File: config.mk
export PLATFORM = ihp-sg13g2
export DESIGN_NAME = chord_dispatcher
export DESIGN_NICKNAME = d
export VERILOG_FILES = /design/src/rtl/chord_dispatcher.sv
export SDC_FILE = /design/constraint.sdc
export NUM_CORES = 1
export LEC_CHECK = 0
export ABC_AREA = 1
export BUFFER_PORTS_ARGS = -buffer_cell sg13g2_buf_4
export CAP_MARGIN = 40
export CORE_MARGIN = 20
export CORE_UTILIZATION = 55
export DETAILED_ROUTE_END_ITERATION = 16
export PLACE_DENSITY = 0.89
export SKIP_LAST_GASP = 1
export SLEW_MARGIN = 40
export SYNTH_ARGS = -nofsm -noshare
export SYNTH_HDL_FRONTEND = slang
export SYNTH_SLANG_ARGS = --single-unit
File: constraint.sdc
create_clock -name clk -period 1.4 [get_ports clk]
set_clock_uncertainty 0.05 [all_clocks]
set_input_delay 0.14 -clock clk [delete_from_list [all_inputs] [get_ports clk]]
set_output_delay 0.14 -clock clk [all_outputs]
set_load 0.01 [all_outputs]
File: src/rtl/chord_dispatcher.sv
// chord_dispatcher: walks a song ROM entry by entry and issues notes to the
// note player as one-cycle load pulses, with beat-timed advance entries,
// pause-in-place, song-change restart and voice-busy backpressure.
module chord_dispatcher #(
    parameter int SONG_BITS = 2,
    parameter int PTR_BITS  = 7
) (
    input  logic                          clk,
    input  logic                          reset,
    input  logic                          play,
    input  logic [SONG_BITS-1:0]          song,
    input  logic                          beat,
    input  logic [2:0]                    voice_busy,
    output logic [SONG_BITS+PTR_BITS-1:0] rom_addr,
    input  logic [15:0]                   rom_data,
    output logic [5:0]                    note_to_load,
    output logic [5:0]                    duration,
    output logic                          load_new_note,
    output logic                          playing,
    output logic                          song_done
);

    typedef enum logic [2:0] {
        S_IDLE,
        S_FETCH,
        S_DATA,
        S_DISPATCH,
        S_ADVANCE,
        S_DONE
    } state_t;

    state_t                state_q, state_d;
    logic [PTR_BITS-1:0]   ptr_q, ptr_d;
    logic [5:0]            cnt_q, cnt_d;
    logic [SONG_BITS-1:0]  song_q, song_d;
    logic [5:0]            pend_note_q, pend_note_d;
    logic [5:0]            pend_dur_q, pend_dur_d;
    logic [5:0]            note_q, note_d;
    logic [5:0]            dur_q, dur_d;

    logic                  fire;
    logic                  step;
    logic                  w_adv;
    logic [5:0]            w_note;
    logic [5:0]            w_dur;
    logic [2:0]            unused_rom_bits;

    // Split the ROM word into its fields; the low three bits carry nothing.
    always_comb begin
        w_adv           = rom_data[15];
        w_note          = rom_data[14:9];
        w_dur           = rom_data[8:3];
        unused_rom_bits = rom_data[2:0];
    end

    // Next-state logic; a song change overrides every other transition.
    always_comb begin
        state_d     = state_q;
        ptr_d       = ptr_q;
        cnt_d       = cnt_q;
        song_d      = song;
        pend_note_d = pend_note_q;
        pend_dur_d  = pend_dur_q;
        note_d      = note_q;
        dur_d       = dur_q;
        fire        = 1'b0;
        step        = 1'b0;

        if (state_q != S_IDLE && song != song_q) begin
            state_d = S_IDLE;
            ptr_d   = '0;
        end else begin
            case (state_q)
                S_IDLE: begin
                    ptr_d = '0;
                    if (play) state_d = S_FETCH;
                end
                S_FETCH: state_d = S_DATA;
                S_DATA: begin
                    if (rom_data == 16'h0000) begin
                        state_d = S_DONE;
                    end else if (w_adv) begin
                        if (w_dur == 6'd0) begin
                            step = 1'b1;
                        end else begin
                            cnt_d   = w_dur;
                            state_d = S_ADVANCE;
                        end
                    end else if (w_note == 6'd0 || w_dur == 6'd0) begin
                        step = 1'b1;
                    end else begin
                        pend_note_d = w_note;
                        pend_dur_d  = w_dur;
                        state_d     = S_DISPATCH;
                    end
                end
                S_DISPATCH: begin
                    if (play && voice_busy != 3'b111) begin
                        fire   = 1'b1;
                        note_d = pend_note_q;
                        dur_d  = pend_dur_q;
                        step   = 1'b1;
                    end
                end
                S_ADVANCE: begin
                    if (beat && play) begin
                        cnt_d = cnt_q - 6'd1;
                        if (cnt_q == 6'd1) step = 1'b1;
                    end
                end
                S_DONE: begin
                    if (!play) state_d = S_IDLE;
                end
                default: state_d = S_IDLE;
            endcase

            // Pointer advance is shared by every entry-consuming path;
            // the last entry ends the song instead of wrapping.
            if (step) begin
                if (&ptr_q) begin
                    state_d = S_DONE;
                end else begin
                    ptr_d   = ptr_q + 1'b1;
                    state_d = S_FETCH;
                end
            end
        end
    end

    // State and datapath registers.
    always_ff @(posedge clk or negedge reset) begin
        if (!reset) begin
            state_q     <= S_IDLE;
            ptr_q       <= '0;
            cnt_q       <= '0;
            song_q      <= '0;
            pend_note_q <= '0;
            pend_dur_q  <= '0;
            note_q      <= '0;
            dur_q       <= '0;
        end else begin
            state_q     <= state_d;
            ptr_q       <= ptr_d;
            cnt_q       <= cnt_d;
            song_q      <= song_d;
            pend_note_q <= pend_note_d;
            pend_dur_q  <= pend_dur_d;
            note_q      <= note_d;
            dur_q       <= dur_d;
        end
    end

    // Outputs; note/duration show the pending entry only during its pulse.
    always_comb begin
        rom_addr      = {song_q, ptr_q};
        load_new_note = fire;
        note_to_load  = fire ? pend_note_q : note_q;
        duration      = fire ? pend_dur_q : dur_q;
        playing       = (state_q != S_IDLE) && (state_q != S_DONE);
        song_done     = (state_q == S_DONE);
    end

endmodule

==> run_results.csv, run 1 <==
group,metric,value,unit
finish,final_cell_mix,"buf_4, dfrbpq_1, buf_1, nand2_1, inv_1",
sta,rsz0062_at_grt,"true",
detailed_routing,wl_per_cell,23.5,µm
worst_setup_path,startpoint_type,"flip-flop",
detailed_routing,num_vias,1930,
run_status,violations,"negative setup slack",
worst_setup_path,critPathMaxFanout,7,
worst_setup_path,crit_arrival,1240,ps
worst_setup_path,critPathRequiredTime,1210,ps
power_and_ir_drop,seqPwrFrac,0.563,
power_and_ir_drop,power.internal,3.06,mW
job,max_cap_violations,0,
detailed_routing,wl,7860,µm
detailed_routing,vias_per_cell,5.78,
synthesis,yosysSeqAreaShare,0.528,
synthesis,ys_seq_elements,42,
worst_setup_path,critical_path_class,"flip-flop to primary output",
sta,fin_crit_sh,1.02,
sta,hold_viol_final,0,
floorplan,ios,49,
finish,fin_area,5150,µm²
synthesis,ys.flop_type,"dfrbpq_1",
floorplan,fp.dieH,124,µm
finish,nNetsFinal,355,
detailed_routing,ant_nets,0,
sta,finalHoldWorstSlack,55.1,ps
place,place_inst,293,
clocking,clkLatencyLatePin,230,ps
floorplan,die_area,15400,µm²
place,port_buffers,48,
sta,worst_pin_slew,240,ps
sta,slew_headroom,0.904,
global_routing,first_global_vias,1974,
synthesis,synthesis.nets,253,
finish,finalNonFillerCells,334,
synthesis,synth_area,3900,µm²
power_and_ir_drop,switching_power,1.06,mW
sta,finalCriticalPeriod,1430,ps
finish,drive_gt1_frac,0.257,
power_and_ir_drop,p_clk_frac,0.130,
worst_setup_path,cp_common_cell,"buf_8",
power_and_ir_drop,irDropWorstVdd,8.96,mV
floorplan,nWellTaps,0,
power_and_ir_drop,p_per_area,799,nW/µm²
floorplan,start_util,0.585,
detailed_routing,drc,0,
clocking,cts_tree,"done",
place,dp_hpwl,5800,µm
synthesis,ys_types,27,
hold_path,hp-class,"input port to asynchronous set/reset pin",
global_routing,grt_start_max_net_pins,9,
global_routing,antenna_found_initial,0,
synthesis,netlist_instances,228,
synthesis,syn_avg_cell_area,17.1,µm²
place,dpl_cell_area,4680,µm²
floorplan,rows,21,
worst_setup_path,endpoint_kind,"primary output",
run_status,status,"complete, but fails checks",
sta,fmax,0.698,GHz
clocking,cts_num_sinks,42,
sta,drv_fanout,0,
floorplan,die_x,124,µm
global_routing,grt_usage,0.0715,
detailed_routing,firstDrtPassIters,5,
global_routing,overflow,0,
clocking,htreeDepth,3,
sta,setup_ws,-32.8,ps
floorplan,coreArea,6670,µm²
power_and_ir_drop,p_leak,139,nW
clocking,cts-root-buf,"buf_4",
power_and_ir_drop,finalPower,4.11,mW
sta,setup-violations-final,13,
finish,syn_to_final_growth,32.0,%
clocking,clk_pin_slew,50,ps
finish,n_antenna_cell,0,
detailed_routing,dr.first_iter.drc_count,93,
sta,drv_slew,0,
power_and_ir_drop,pwr-share-comb,0.307,
synthesis,yosysWarnings,1,
global_routing,grt_pass1_wl,12300,µm
place,gp_congestion,0.508,
worst_setup_path,slowest_delay,220,ps
finish,finish.utilization,0.772,
clocking,clockBufferDepth,2,
power_and_ir_drop,switching_share,0.257,
worst_setup_path,cp_slowest_cell,"dfrbpq_2",
worst_setup_path,path_cells,"buf_2 -> nor3_2 -> a21oi_2 -> nor2_2 -> buf_8 -> mux2_1 -> buf_8",
clocking,cts_made_buffers,9,
finish,final_common_cell,"buf_4",
-- logic make-up (layout without fill, tap and decap cells) --
group,after synthesis,count (layout),synth area share
and+or+nand+nor,89,89,0.195
muxes,23,23,0.107
DFF,42,42,0.528
xor gates and xnor gates,4,4,0.0149
buffers and inverters,31,137,0.0572
AOI/OAI and AO/OA,39,39,0.0977
-- cell usage after synthesis, drive strengths merged (2+ instances only) --
cell / n / share of area
o21ai: 20 / 0.047
xnor2: 3 / 0.011
nand4: 2 / 0.0056
buf: 5 / 0.020
a22oi: 3 / 0.0083
nor2b: 4 / 0.0093
nand2: 33 / 0.062
mux2: 23 / 0.11
nand3: 13 / 0.030
dfrbpq: 42 / 0.53
a21oi: 15 / 0.039
nor3: 8 / 0.026
inv: 26 / 0.038
nor2: 25 / 0.050
-- final timing paths --
path                            slack [ps]          start  cells after the start        endpoint
worst max-delay path                   -30     state_q[1]                      7     duration[5]
worst min-delay path                    60          reset                      1        dur_q[5]
worst max register to register           0     state_q[1]                      8  pend_note_q[1]
worst min register to register         260  pend_dur_q[0]                      2   pend_dur_q[0]
max in group asynchronous              810          reset                      3  pend_note_q[3]
min in group clk                        60    rom_data[5]                      2   pend_dur_q[2]
-- per-stage QoR --
| step | setup WS (ps) | setup TNS, ps |
|---|---|---|
| global placement | 58.5 | 0 |
| finish | -32.8 | -177 |
| global route | -128 | -2000 |
| detailed placement | 7.90 | 0 |
| CTS | -23.7 | -177 |
| floorplan | 158 | 0 |
-- sequential cells by signal, indices dropped and copies added, names as in the netlist --
name and cells:
cnt_q 6, pend_note_q 6, ptr_q 7, pend_dur_q 6
dur_q 6, note_q 6, state_q 3, song_q 2
-- layout make-up --
class / count / area, µm²
Clock buffer: 9 / 131
Clock inverter: 6 / 32.7
Fill cell: 257 / 1520
Inverter: 26 / 154
Multi-Input combinational cell: 155 / 1630
Sequential cell: 42 / 2060
Timing Repair Buffer: 96 / 1140
-- per-layer routing --
layer,share of wire,up-vias,wire (µm),track usage
Metal5,0,-,0,0
Metal4,0.029,0,224,0
Metal3,0.41,42,3220,0.105
Metal2,0.56,883,4410,0.192
Metal1,-,1005,-,-
-- critical path, delay by kind of cell, from the launching register on --
| kind | cells | cell delay [ps] |
|---|---|---|
| muxes | 1 | 190 |
| and+or+nand+nor | 2 | 230 |
| AOI/OAI and AO/OA | 1 | 70 |
| DFF | 1 | 220 |
| buffers and inverters | 3 | 310 |
-- power by group through the flow --
stage	logic [mW]	registers (mW)	clock network [mW]
2_1_floorplan	0.655	2.30	0
3_3_place_gp	1.05	2.33	0
3_5_place_dp	1.07	2.34	0
4_1_cts	1.18	2.31	0.536
5_1_grt	1.38	2.35	0.589
6_report	1.26	2.32	0.535
-- timing repair --
| item | in CTS | in global routing |
|---|---|---|
| pin swaps | 3 | 8 |
| resized for setup | 11 | 7 |
| hold buffers | 2 | 0 |
| endpoints found under the hold margin | 2 | 0 |
| setup endpoints to repair | 12 | 32 |
| setup buffers | 12 | 12 |
Note: power is estimated with default switching activity, not from simulation.
==> run 2: changes to the inputs <==
--- a/config.mk
+++ b/config.mk
@@ -17,3 +17,4 @@
 export SYNTH_ARGS = -nofsm -noshare
 export SYNTH_HDL_FRONTEND = slang
 export SYNTH_SLANG_ARGS = --single-unit
+export TNS_END_PERCENT = 30
==> run 2 against run 1 <==
Net effect: the flow still finishes with violations (negative setup slack); via count decreased by 3.6%; wire length decreased by 5.5%; critical path depth unchanged; core utilization decreased by 1.9 points; worst setup slack improved by 30 ps; largest power group unchanged; combinational power decreased by 7%; sequential share of layout area increased by 0.99 points; first-iteration DRC count increased by 7.5%; final area decreased by 2.5%; register-to-register slack improved by 20 ps.
==> run_results.csv, run 2 (synthesis results as in run 1) <==
group,metric,value,unit
run_status,status,"complete, but fails checks",
run_status,violations,"negative setup slack",
sta,finalCriticalPeriod,1400,ps
global_routing,grt_pass1_wl,12100,µm
place,dp_hpwl,5800,µm
power_and_ir_drop,finalPower,4.02,mW
clocking,htreeDepth,3,
finish,nFillCells,283,
hold_path,hp-class,"input port to flip-flop",
sta,worst_pin_slew,240,ps
finish,final_common_cell,"buf_4",
finish,drive_gt1_frac,0.255,
finish,largest_reg_flops,7,
sta,setup-violations-final,2,
power_and_ir_drop,p_leak,142,nW
floorplan,nWellTaps,0,
sta,setup_tns,-3.59,ps
floorplan,fp.dieH,124,µm
global_routing,grt_start_max_net_pins,9,
detailed_routing,num_vias,1860,
finish,n_antenna_cell,0,
detailed_routing,wl_per_cell,23.1,µm
sta,drv_slew,0,
worst_setup_path,critPathMaxFanout,7,
detailed_routing,wl,7430,µm
floorplan,ios,49,
clocking,cts_made_buffers,9,
worst_setup_path,endpoint_kind,"primary output",
global_routing,first_global_vias,1955,
worst_setup_path,crit_arrival,1210,ps
detailed_routing,firstDrtPassIters,4,
sta,finalHoldWorstSlack,55.8,ps
global_routing,overflow,0,
place,port_buffers,48,
worst_setup_path,critPathRequiredTime,1210,ps
sta,drv_fanout,0,
worst_setup_path,startpoint_type,"flip-flop",
finish,max_flop_register,"ptr_q",
power_and_ir_drop,p_per_area,800,nW/µm²
global_routing,grt_usage,0.0702,
sta,hold_viol_final,0,
clocking,cts-root-buf,"buf_4",
power_and_ir_drop,irDropWorstVdd,8.90,mV
global_routing,antenna_found_initial,0,
detailed_routing,ant_nets,0,
floorplan,coreArea,6670,µm²
finish,nNetsFinal,343,
floorplan,rows,21,
detailed_routing,dr.first_iter.drc_count,100,
sta,fmax,0.713,GHz
detailed_routing,drc,0,
place,gp_congestion,0.508,
clocking,cts_tree,"done",
sta,setup_ws,-2.84,ps
clocking,clockBufferDepth,2,
clocking,clk_pin_slew,50,ps
finish,fin_area,5020,µm²
floorplan,die_area,15400,µm²
sta,rsz0062_at_grt,"true",
detailed_routing,vias_per_cell,5.78,
clocking,clkLatencyLatePin,230,ps
sta,fin_crit_sh,1.00,
clocking,cts_num_sinks,42,
finish,syn_to_final_growth,28.7,%
place,pre_cts_ws,7.90,ps
floorplan,die_x,124,µm
place,dpl_cell_area,4680,µm²
sta,slew_headroom,0.904,
floorplan,start_util,0.585,
worst_setup_path,critical_path_class,"flip-flop to primary output",
job,max_cap_violations,0,
finish,final_cell_mix,"buf_4, dfrbpq_1, nand2_1, inv_1, buf_1",
## run 2: worst paths after layout
check	from	endpoint	slack, ps	cells after the start
worst min-delay path	rom_data[5]	pend_dur_q[2]	60	2
max in group asynchronous	reset	note_q[3]	810	3
worst max register to register	state_q[2]	pend_dur_q[1]	20	8
min in group asynchronous	reset	dur_q[5]	70	1
worst max-delay path	state_q[1]	duration[0]	-3	7
worst min register to register	pend_dur_q[0]	pend_dur_q[0]	260	2
## run 2: where the power goes
part | total (mW) | internal (mW) | switching, mW
Combinational | 1.17 | 0.575 | 0.600
Clock | 0.530 | 0.249 | 0.281
Sequential | 2.31 | 2.18 | 0.132
## run 2: area by class of cell
| type | instances | area (µm²) | area share |
|---|---|---|---|
| multi-input combinational | 155 | 1630 | 0.324 |
| sequential | 42 | 2060 | 0.411 |
| timing repair buffer | 84 | 1020 | 0.202 |
| clock inverter | 6 | 32.7 | 0.00651 |
| inverter | 26 | 151 | 0.0300 |
| clock buffer | 9 | 131 | 0.0260 |
## run 2: per-stage QoR
step / std cells / util
after floorplan: 228 / -
after global placement: 293 / 0.703
after detailed placement: 293 / 0.703
after CTS: 318 / 0.748
after global routing: 322 / 0.753
final: 322 / 0.753
## run 2: repair_timing
action	in CTS	in global routing
pin swaps	3	2
hold endpoints to repair	2	0
gates cloned	0	0
gates resized for setup	10	1
endpoints found under the setup margin	12	27
hold buffers	2	0
setup buffers	8	4
## run 2: routing by layer
metal / share of wire / track usage / vias to the layer above / routed length [µm]
Metal1: - / - / 978 / -
Metal5: 0 / 0 / - / 0
Metal4: 0.027 / 0 / 0 / 199
Metal3: 0.42 / 0.105 / 36 / 3130
Metal2: 0.55 / 0.187 / 846 / 4100
## run 2: critical path, cell delays in order, from the launching register on
cell      delay (ps)
dfrbpq_2         210
inv_2             40
nor3_2            80
nand3_1          150
nor2_2           140
buf_8            110
mux2_1           170
buf_4             90
